===== src/rtl/txn_receiver.sv =====
// Checksummed transaction receiver: header, NUM_DATA payload beats, checksum.
// Results queue in a first-word-fall-through FIFO; event counters saturate.
module txn_receiver #(
    parameter int DATA_W   = 32,
    parameter int NUM_DATA = 8,
    parameter int DEPTH    = 4
) (
    input  logic              clk,
    input  logic              rst_n,
    input  logic              in_valid,
    output logic              in_ready,
    input  logic              in_sop,
    input  logic [DATA_W-1:0] in_data,
    output logic              out_valid,
    input  logic              out_ready,
    output logic [DATA_W-1:0] out_hdr,
    output logic              out_ok,
    output logic [15:0]       good_cnt,
    output logic [15:0]       bad_cnt,
    output logic [15:0]       err_cnt
);
    localparam int AW = $clog2(DEPTH);

    typedef enum logic [1:0] {
        S_HDR  = 2'd0,
        S_DATA = 2'd1,
        S_CSM  = 2'd2
    } state_t;

    state_t            r_state;
    state_t            w_next;
    logic [7:0]        r_cnt;
    logic [DATA_W-1:0] r_hdr;
    logic [DATA_W-1:0] r_xor;
    logic [DATA_W:0]   r_mem [DEPTH];
    logic [AW:0]       r_wp;
    logic [AW:0]       r_rp;
    logic [15:0]       r_good;
    logic [15:0]       r_bad;
    logic [15:0]       r_err;

    logic              w_acc;
    logic              w_full;
    logic              w_empty;
    logic              w_pop;
    logic              w_push;
    logic              w_ld_hdr;
    logic              w_add;
    logic              w_err;
    logic              w_good;
    logic              w_bad;
    logic              w_ok;
    logic [DATA_W:0]   w_head;

    function automatic logic [15:0] sat_inc(input logic [15:0] v);
        return (v == 16'hFFFF) ? v : v + 16'd1;
    endfunction

    // Pointers differ only in the wrap bit when the FIFO is full
    assign w_full   = (r_wp ^ r_rp) == {1'b1, {AW{1'b0}}};
    assign w_empty  = (r_wp == r_rp);
    assign w_pop    = out_valid & out_ready;
    assign w_head   = r_mem[r_rp[AW-1:0]];
    assign w_ok     = (in_data == r_xor);
    assign in_ready = (r_state == S_CSM) ? !w_full : 1'b1;
    assign w_acc    = in_valid & in_ready;

    assign out_valid = !w_empty;
    assign out_hdr   = w_empty ? '0 : w_head[DATA_W:1];
    assign out_ok    = w_empty ? 1'b0 : w_head[0];
    assign good_cnt  = r_good;
    assign bad_cnt   = r_bad;
    assign err_cnt   = r_err;

    always_comb begin
        w_next   = r_state;
        w_push   = 1'b0;
        w_ld_hdr = 1'b0;
        w_add    = 1'b0;
        w_err    = 1'b0;
        w_good   = 1'b0;
        w_bad    = 1'b0;
        if (w_acc) begin
            unique case (r_state)
                S_HDR: begin
                    if (in_sop) begin
                        w_ld_hdr = 1'b1;
                        w_next   = S_DATA;
                    end else begin
                        w_err = 1'b1;
                    end
                end
                S_DATA: begin
                    if (in_sop) begin
                        w_err    = 1'b1;
                        w_ld_hdr = 1'b1;
                        w_next   = S_DATA;
                    end else begin
                        w_add = 1'b1;
                        if (r_cnt == 8'(NUM_DATA - 1))
                            w_next = S_CSM;
                    end
                end
                S_CSM: begin
                    if (in_sop) begin
                        w_err    = 1'b1;
                        w_ld_hdr = 1'b1;
                        w_next   = S_DATA;
                    end else begin
                        w_push = 1'b1;
                        w_good = w_ok;
                        w_bad  = !w_ok;
                        w_next = S_HDR;
                    end
                end
                default: w_next = S_HDR;
            endcase
        end
    end

    always_ff @(posedge clk) begin
        if (!rst_n) begin
            r_state <= S_HDR;
            r_cnt   <= '0;
            r_xor   <= '0;
            r_hdr   <= '0;
            r_wp    <= '0;
            r_rp    <= '0;
            r_good  <= '0;
            r_bad   <= '0;
            r_err   <= '0;
        end else begin
            r_state <= w_next;
            if (w_ld_hdr) begin
                r_hdr <= in_data;
                r_xor <= in_data;
                r_cnt <= '0;
            end else if (w_add) begin
                r_xor <= r_xor ^ in_data;
                r_cnt <= r_cnt + 8'd1;
            end else if (w_push) begin
                r_cnt <= '0;
            end
            if (w_push)
                r_wp <= r_wp + 1'b1;
            if (w_pop)
                r_rp <= r_rp + 1'b1;
            if (w_good)
                r_good <= sat_inc(r_good);
            if (w_bad)
                r_bad <= sat_inc(r_bad);
            if (w_err)
                r_err <= sat_inc(r_err);
        end
    end

    always_ff @(posedge clk) begin
        if (w_push)
            r_mem[r_wp[AW-1:0]] <= {r_hdr, w_ok};
    end
endmodule

===== config.mk =====
export PLATFORM = ihp-sg13g2
export DESIGN_NAME = txn_receiver
export DESIGN_NICKNAME = d
export VERILOG_FILES = /design/src/rtl/txn_receiver.sv
export SDC_FILE = /design/constraint.sdc
export NUM_CORES = 1
export LEC_CHECK = 0
export BUFFER_PORTS_ARGS = -buffer_cell sg13g2_buf_2
export CELL_PAD_IN_SITES_DETAIL_PLACEMENT = 0
export CELL_PAD_IN_SITES_GLOBAL_PLACEMENT = 1
export CORE_MARGIN = 20
export CORE_UTILIZATION = 48
export DETAILED_ROUTE_END_ITERATION = 6
export GPL_TIMING_DRIVEN = 0
export MAX_ROUTING_LAYER = Metal4
export PLACE_DENSITY_LB_ADDON = 0.1
export REMOVE_ABC_BUFFERS = 1
export SYNTH_ARGS = -nofsm -noshare
export SYNTH_HDL_FRONTEND = slang
export SYNTH_SLANG_ARGS = --single-unit
export TNS_END_PERCENT = 5

===== constraint.sdc =====
create_clock -name clk -period 1.7 [get_ports clk]
set_input_delay 0.34 -clock clk [delete_from_list [all_inputs] [get_ports clk]]
set_output_delay 0.34 -clock clk [all_outputs]
set_load 0.05 [all_outputs]

==> metrics.yaml, run 1 <==
rsz0062_at_grt: "true"
final_cell_mix: "tiehi, dfrbpq_1, mux2_1"
pin_count: 120
path_clk_slew_ps: 30
ys.warnings.count: 1
taps: 0
hold_viol: 0
antenna_left: 0
whs_ps: 238
critPathMaxFanout: 8
min_path_type: "input pin to register"
synth_cells: 1176
drv_cap: 0
timing.final.crit_share: 0.987
antenna_cells: 0
startpoint_type: "register"
dp.cells: 1567
initial_core_util: 0.491
overflow: 0
timing.rr.end: "good_cnt[12]$_SDFFE_PN0P_"
drt_pass1_iterations: 4
synth_cell_types: 35
cts.path.max_buffers: 3
hpwlAfterDp_um: 35100
cp.arrival_ps: 1860
die-area_um2: 69700
route.detailed.drc: 0
cts_hold_buf: 0
grt_pass1_vias: 9760
grtUsageTotal: 0.124
instances_no_fill: 1632
fin_crit_ps: 1680
final_nets: 1663
syn_to_final_growth_pct: 23.4
p_leak_nw: 1400
wl_metal3_um: 22000
grt_max_degree: 9
cts-root-buf: "buf_8"
drv_fanout: 0
initialDrtViolationCount: 337
rows: 58
worst_clock_skew_ps: 5.12
worstSkewPairLatency_ps: 300
place_congestion: 0.625
die_y_um: 264
core_um2: 49000
cts.sinks: 262
wl_per_cell_um: 29.4
worst_slack_ps: 22.5
worst_pin_slew_ps: 342
cts_tree: "built"
drive_gt1_frac: 0.173
required_ps: 1890
crit_path_end_kind: "register"
crit_start: "r_xor[0]$_SDFFE_PN0P_"
io_buffers: 119
mostFrequentLayoutCell: "tiehi"
viasPerCell: 5.69
grt_pass1_wl_um: 71600
tns_ps: 0
r2r-start: "r_xor[0]$_SDFFE_PN0P_"
cts_made_buffers: 42
syn_area_per_cell_um2: 20.5
synth-seq-area-share: 0.533
dp_slack_ps: -1190
netlist_area_um2: 24100
slew_headroom: 0.863
drv_slew: 0
vias: 9290
htreeDepth: 3
worstSetupPathType: "register to register"
vdd_ir_drop_max_mv: 9.60
r2r_cells: 10
ys_ff_latch: 262
status: "finished, final reports clean"
cp-endpoint: "good_cnt[12]$_SDFFE_PN0P_"
die_width_um: 264
clock.fmax_mhz: 596
route.final.wire_length_um: 48000
fill_cells: 2481
highest_layer: "Metal4"
drt-metal2-wl_um: 25100
power_density_nw_per_um2: 493
fin_total_pwr_mw: 14.6
reg2reg_slack_ps: 20
wl_metal4_um: 868
antenna_found_initial: 0
finalSetupViolCount: 0
-- synthesized netlist by cell type (all sizes together) --
cell type  instances  area share
dfrbpq           262        0.53
mux2             147        0.11
nor2              92       0.028
a21oi             90       0.034
nand2             87       0.026
buf               84       0.043
o21ai             55       0.021
and2              52       0.020
xor2              40       0.024
nand2b            39       0.015
nand3b            38       0.020
mux4              33       0.052
inv               26      0.0061
nand3             25      0.0094
nor3              23       0.010
nor4              23       0.017
xnor2             15      0.0090
nand4             14      0.0063
and4               8      0.0048
or3                6      0.0032
and3               5      0.0026
nor2b              4      0.0015
or2                4      0.0015
a221oi             3      0.0018
tiehi              1     0.00030
-- registers in the layout (all words and copies together), names as in the netlist, named ones only --
register,flops
r_rp,3
r_cnt,8
bad_cnt,16
r_mem,132
r_wp,3
r_state,2
r_hdr,32
good_cnt,16
r_xor,32
err_cnt,16
-- cells by family after synthesis --
| family | share of synthesized area |
|---|---|
| XOR/XNOR | 0.0332 |
| other | 0.000301 |
| multiplexers | 0.163 |
| flip-flops | 0.533 |
| AO/OA/AOI/OAI | 0.0564 |
| AND/OR/NAND/NOR | 0.165 |
| buffers and inverters | 0.0490 |
-- per-layer routing --
| metal | vias up | track usage |
|---|---|---|
| Metal5 | - | - |
| Metal2 | 4208 | 0.217 |
| Metal1 | 4992 | - |
| Metal3 | 90 | 0.147 |
| Metal4 | 0 | 0.000374 |
-- where the power goes --
part	switching [mW]	internal [mW]
clock	1.90	3.79
combinational	0.283	0.160
sequential	0.0523	8.45
total	2.23	12.4
-- critical path, cell delays in order (launching register included) --
cell,delay (ps)
dfrbpq_1,190
xor2_1,120
nor4_2,220
nand4_1,160
buf_4,120
or2_1,120
buf_8,90
buf_16,70
buf_16,70
nor4_2,180
mux2_1,200
-- final cells by class --
type	count	area, um^2	area share
repair buffers	229	2670	0.0897
clock buffers	49	2030	0.0682
flip-flops and latches	262	12900	0.432
tie cells	262	1900	0.0640
clock inverters	1	7.26	0.000244
inverters	26	147	0.00494
multi-input cells	803	10100	0.341
-- metrics by stage --
step / instance area [um^2] / util
after floorplan: 24900 / -
after detailed placement: 26700 / 0.545
after global placement: 26000 / 0.531
after CTS: 29400 / 0.599
after global routing: 29700 / 0.606
final: 29700 / 0.606
-- worst min path at each step --
stage	startpoint	to	slack [ps]	cells past startpoint
6_report	in_data[29]	r_xor[29]$_SDFFE_PN0P_	240	3
5_1_grt	in_data[19]	r_xor[19]$_SDFFE_PN0P_	210	3
4_1_cts	in_data[19]	r_xor[19]$_SDFFE_PN0P_	210	3
3_5_place_dp	r_mem[1][0]$_DFFE_PP_	r_mem[1][0]$_DFFE_PP_	280	2
3_3_place_gp	r_mem[2][0]$_DFFE_PP_	r_mem[2][0]$_DFFE_PP_	270	2
2_1_floorplan	r_mem[1][0]$_DFFE_PP_	r_mem[1][0]$_DFFE_PP_	260	2
-- what timing repair did --
item                                    CTS  global route
endpoints found under the setup margin  265           187
setup buffers                            20             2
cloned                                    0             0
gates resized for setup                 118            53
pin swaps                                15            15
(Power assumes the default switching activity.)
==> inputs of run 2 (changes only) <==
--- a/config.mk
+++ b/config.mk
@@ -12,9 +12,9 @@
 export CORE_UTILIZATION = 48
 export DETAILED_ROUTE_END_ITERATION = 6
 export GPL_TIMING_DRIVEN = 0
-export MAX_ROUTING_LAYER = Metal4
 export PLACE_DENSITY_LB_ADDON = 0.1
 export REMOVE_ABC_BUFFERS = 1
+export SETUP_SLACK_MARGIN = 0.4
 export SYNTH_ARGS = -nofsm -noshare
 export SYNTH_HDL_FRONTEND = slang
 export SYNTH_SLANG_ARGS = --single-unit
==> metrics.yaml, run 2 (synthesis gave the netlist of run 1 again) <==
status: "finished, final reports clean"
cp.arrival_ps: 1870  # about the same
slowest_delay_ps: 240  # +20 ps
die_y_um: 264  # unchanged
viasPerCell: 5.67  # -0.35%
vdd_ir_drop_max_mv: 10.7  # +12%
core_um2: 49000  # unchanged
pin_count: 120  # unchanged
final_cell_mix: "tiehi, dfrbpq_1, mux2_1"
cts.sinks: 262  # unchanged
die-area_um2: 69700  # unchanged
syn_to_final_growth_pct: 32.3
cp_slowest_cell: "nor4_2"
combPwrFrac: 0.037  # +0.007
cts.path.max_buffers: 3  # unchanged
antenna_cells: 0  # unchanged
initialDrtViolationCount: 324  # -3.9%
route.final.wire_length_um: 49300  # +2.9%
die_width_um: 264  # unchanged
dp.cells: 1567  # unchanged
drive_gt1_frac: 0.230  # +0.0561
required_ps: 1890  # about the same
power_density_nw_per_um2: 464  # -5.8%
seq_power_share: 0.576  # -0.005
fin_crit_ps: 1680  # -2.23 ps
fin_area_um2: 31900  # +7.2%
rows: 58  # unchanged
instances_no_fill: 1660  # +1.7%
cts_made_buffers: 42  # unchanged
worst_slack_ps: 24.7  # +2.23 ps
final_nets: 1691  # +1.7%
overflow: 0  # unchanged
initial_core_util: 0.491  # unchanged
place_congestion: 0.506  # -19%
p_sw_mw: 2.29  # +2.4%
cts_tree: "built"
taps: 0  # unchanged
worst_path_most_repeated_cell: "buf_16"
grt_pass1_wl_um: 72100  # +0.64%
htreeDepth: 3  # unchanged
cts_hold_buf: 0  # unchanged
startpoint_type: "register"
worstSetupPathType: "register to register"
antenna_found_initial: 0  # unchanged
path_clk_slew_ps: 30  # about the same
antenna_left: 0  # unchanged
critPathMaxFanout: 6  # -2
worstSkewPairLatency_ps: 310  # about the same
worst_clock_skew_ps: 11.6  # +6.47 ps
dp_slack_ps: -1190  # unchanged
io_buffers: 119  # unchanged
hpwlAfterDp_um: 35100  # unchanged
switching_share: 0.155  # +0.00230
p_int_mw: 12.5  # +0.64%
worst_pin_slew_ps: 320  # -22.2 ps
cts-root-buf: "buf_8"
wl_per_cell_um: 29.7  # +1.2%
grt_max_degree: 9  # unchanged
crit_path_end_kind: "register"
grt_pass1_vias: 9765  # +0.051%
rsz0062_at_grt: "true"
clock.fmax_mhz: 597  # +0.13%
route.detailed.drc: 0  # unchanged
hold_viol: 0  # unchanged
crit_chain: "xor2_1 > nor4_2 > nand4_1 > buf_4 > or2_1 > buf_8 > buf_16 > buf_16 > buf_1 > nor3_2 > mux2_1"
drv_fanout: 0  # unchanged
vias: 9416  # +1.4%
drv_cap: 0  # unchanged
drt_pass1_iterations: 4  # unchanged
placed_area_um2: 26700  # unchanged
grtUsageTotal: 0.0901  # -0.0336
largest_register_ff_count: 132  # unchanged
min_path_type: "input pin to register"
p_leak_nw: 1330  # -4.6%
mostFrequentLayoutCell: "tiehi"
drv_slew: 0  # unchanged
timing.final.crit_share: 0.985  # -0.00131
finalSetupViolCount: 0  # unchanged
power_frac_clock: 0.387  # -0.002
slew_headroom: 0.872  # +0.00886
==> run 2: cell count changes in the layout (fill, tap and decap cells not counted), moves of 5 or more <==
cell	delta
a21oi_1	-23
a21oi_2	+23
and2_1	-8
and2_2	+8
buf_16	+35
buf_2	-17
buf_4	-15
buf_8	+24
dfrbpq_1	-5
dfrbpq_2	+5
nor2_1	-20
nor2_2	+20
nor3_1	-11
nor3_2	+11
==> run 2: metal layers <==
| layer | vias up | track usage | wire, um |
|---|---|---|---|
| Metal5 | - | 0 | 0 |
| Metal2 | 4265 | 0.220 | 26400 |
| Metal4 | 0 | 0.000250 | 645 |
| Metal1 | 5058 | - | - |
| Metal3 | 93 | 0.148 | 22300 |
==> run 2: final timing paths <==
path | startpoint | slack (ps) | to | cells past startpoint
worst max-delay path | r_xor[4]$_SDFFE_PN0P_ | 20 | good_cnt[9]$_SDFFE_PN0P_ | 11
worst min-delay path | in_data[19] | 240 | r_xor[19]$_SDFFE_PN0P_ | 3
worst max register to register | r_xor[4]$_SDFFE_PN0P_ | 20 | good_cnt[9]$_SDFFE_PN0P_ | 11
worst min register to register | r_mem[1][0]$_DFFE_PP_ | 290 | r_mem[1][0]$_DFFE_PP_ | 2
==> run 2: through the flow <==
| step | hold slack [ps] | power, mW | TNS (ps) | util |
|---|---|---|---|---|
| floorplan | 262 | 8.82 | -141760 | - |
| detailed placement | 282 | 8.99 | -135190 | 0.545 |
| CTS | 207 | 14.7 | 0 | 0.612 |
| global placement | 272 | 8.98 | -520060 | 0.531 |
| global route | 204 | 15.1 | -558 | 0.650 |
| finish | 235 | 14.8 | 0 | 0.650 |
==> run 2: power groups by stage <==
stage          Clock, mW  Combinational [mW]  Sequential (mW)
3_3_place_gp           0               0.408             8.57
3_5_place_dp           0               0.414             8.57
6_report            5.72               0.550             8.51
5_1_grt             5.99               0.604             8.51
4_1_cts             5.75               0.434             8.50
2_1_floorplan          0               0.258             8.56
==> run 2: repair_timing <==
action,CTS,global route
gates resized for setup,184,220
setup buffers,27,16
endpoints found under the hold margin,0,0
setup endpoints to repair,297,291
pin swaps,18,113
==> run 2: critical path: cells and delay by family, from the launching register on <==
kind | cells | cell delay, ps
buf+inv | 5 | 420
flops | 1 | 180
mux | 1 | 190
simple gates | 4 | 640
xor+xnor | 1 | 120
==> run 2: layout make-up <==
type | instances | area [um^2]
clock buffers | 49 | 2030
clock inverters | 1 | 7.26
fillers | 2294 | 17200
inverters | 26 | 147
multi-input cells | 803 | 10500
flip-flops and latches | 262 | 12900
tie cells | 262 | 1900
repair buffers | 257 | 4460
==> inputs of run 3 (changes only) <==
--- a/config.mk
+++ b/config.mk
@@ -6,7 +6,7 @@
 export NUM_CORES = 1
 export LEC_CHECK = 0
 export BUFFER_PORTS_ARGS = -buffer_cell sg13g2_buf_2
-export CELL_PAD_IN_SITES_DETAIL_PLACEMENT = 0
+export CELL_PAD_IN_SITES_DETAIL_PLACEMENT = 1
 export CELL_PAD_IN_SITES_GLOBAL_PLACEMENT = 1
 export CORE_MARGIN = 20
 export CORE_UTILIZATION = 48
@@ -14,7 +14,7 @@
 export GPL_TIMING_DRIVEN = 0
 export PLACE_DENSITY_LB_ADDON = 0.1
 export REMOVE_ABC_BUFFERS = 1
-export SETUP_SLACK_MARGIN = 0.4
+export SETUP_SLACK_MARGIN = 0.2
 export SYNTH_ARGS = -nofsm -noshare
 export SYNTH_HDL_FRONTEND = slang
 export SYNTH_SLANG_ARGS = --single-unit
==> metrics.yaml, run 3 (synthesis gave the netlist of run 1 again) <==
status: "finished, violations left"
violations: "setup timing"
power_density_nw_per_um2: 463  # -0.12%
wl_metal3_um: 23200  # +4.0%
cts_tree: "built"
highest_layer: "Metal4"
worst_clock_skew_ps: 8.15  # -3.44 ps
htreeDepth: 3  # unchanged
timing.final.crit_share: 1.02  # +0.0345
vdd_ir_drop_max_mv: 6.03  # -44%
die-area_um2: 69700  # unchanged
worstSetupPathType: "register to primary output"
hpwlAfterDp_um: 37400  # +6.6%
taps: 0  # unchanged
overflow: 0  # unchanged
drt_pass1_iterations: 4  # unchanged
p_leak_nw: 1170  # -12%
path_clk_slew_ps: 30  # about the same
grt_max_degree: 9  # unchanged
drv_slew: 0  # unchanged
route.final.wire_length_um: 56400  # +14%
fin_crit_ps: 1730  # +58.7 ps
cts_hold_buf: 0  # unchanged
initial_core_util: 0.491  # unchanged
core_um2: 49000  # unchanged
route.detailed.drc: 0  # unchanged
antenna_cells: 0  # unchanged
final_cell_mix: "tiehi, dfrbpq_1, mux2_1"
worstSkewPairLatency_ps: 310  # about the same
cts.sinks: 262  # unchanged
crit_path_end_kind: "primary output"
clock.fmax_mhz: 577  # -3.4%
drive_gt1_frac: 0.226  # -0.00352
grtUsageTotal: 0.102  # +0.0120
antenna_left: 0  # unchanged
syn_to_final_growth_pct: 32.6
placed_area_um2: 26700  # unchanged
min_path_type: "input pin to register"
slew_headroom: 0.870  # -0.00235
die_y_um: 264  # unchanged
instances_no_fill: 1677  # +1.0%
wl_per_cell_um: 33.6  # +13%
grt_pass1_wl_um: 81400  # +13%
wl_metal4_um: 1080  # +68%
r2r_cells: 14  # +3
hold_viol: 0  # unchanged
drt-metal2-wl_um: 32100  # +22%
required_ps: 1360  # -530 ps
largest_register_ff_count: 132  # unchanged
worst_pin_slew_ps: 326  # +5.90 ps
cp.arrival_ps: 1390  # -480 ps
rows: 58  # unchanged
finalSetupViolCount: 12  # +12
cts_made_buffers: 42  # unchanged
dp.cells: 1567  # unchanged
place_congestion: 0.506  # unchanged
grt_pass1_vias: 10480  # +7.3%
io_buffers: 119  # unchanged
critPathMaxFanout: 8  # +2
viasPerCell: 5.94  # +4.7%
antenna_found_initial: 0  # unchanged
worst_slack_ps: -34.0  # -58.7 ps
final_nets: 1708  # +1.0%
vias: 9964  # +5.8%
rsz0062_at_grt: "true"
pin_count: 120  # unchanged
die_width_um: 264  # unchanged
startpoint_type: "register"
cts-root-buf: "buf_8"
initialDrtViolationCount: 437  # +35%
hold_depth: 3  # unchanged
drv_fanout: 0  # unchanged
cts.path.max_buffers: 3  # unchanged
mostFrequentLayoutCell: "tiehi"
fin_area_um2: 31900  # +0.23%
drv_cap: 0  # unchanged
run 3: through the flow:
stage | power, mW | utilization | hold slack (ps) | worst slack (ps) | TNS, ps
3_5_place_dp | 8.99 | 0.545 | 280 | -1180 | -140700
6_report | 14.8 | 0.651 | 233 | -34.0 | -164
2_1_floorplan | 8.82 | - | 262 | -1080 | -141760
3_3_place_gp | 8.98 | 0.531 | 272 | -2790 | -520060
5_1_grt | 15.1 | 0.651 | 211 | -138 | -3280
4_1_cts | 14.8 | 0.638 | 204 | 35.4 | 0
run 3: power breakdown:
part           internal [mW]  switching, mW
registers               8.45         0.0562
logic                  0.226          0.335
clock network           3.80           1.92
run 3: layout make-up:
class / count / area [um^2]
clock buffer: 49 / 2030
tie: 262 / 1900
multi-input combinational: 803 / 10400
timing repair buffer: 274 / 4550
clock inverter: 1 / 7.26
fill: 2809 / 17100
inverter: 26 / 154
sequential: 262 / 12900
run 3: worst paths after layout:
check,start,end,slack [ps]
setup / recovery,r_wp[0]$_SDFFE_PN0P_,out_hdr[8],-30
hold / removal,in_data[29],r_xor[29]$_SDFFE_PN0P_,230
setup reg to reg,r_rp[1]$_SDFFE_PN0P_,r_cnt[4]$_SDFFE_PP0P_,-30
hold reg to reg,r_mem[2][0]$_DFFE_PP_,r_mem[2][0]$_DFFE_PP_,300
run 3: critical path, stage by stage, from the launching register on:
cell,delay (ps)
dfrbpq_2,190
xor2_1,110
buf_1,80
nor2_1,70
nand2_1,100
buf_8,140
buf_16,100
buf_16,80
and2_2,110
buf_8,100
run 3: timing repair:
item	CTS	global route
setup buffers	28	32
gates resized for setup	336	70
setup endpoints to repair	285	276
pin swaps	80	114
run 3: per-layer routing:
layer | global-route usage | vias up
Metal1 | - | 5083
Metal2 | 0.263 | 4750
Metal3 | 0.155 | 131
Metal4 | 0.00181 | 0
Metal5 | 0 | -
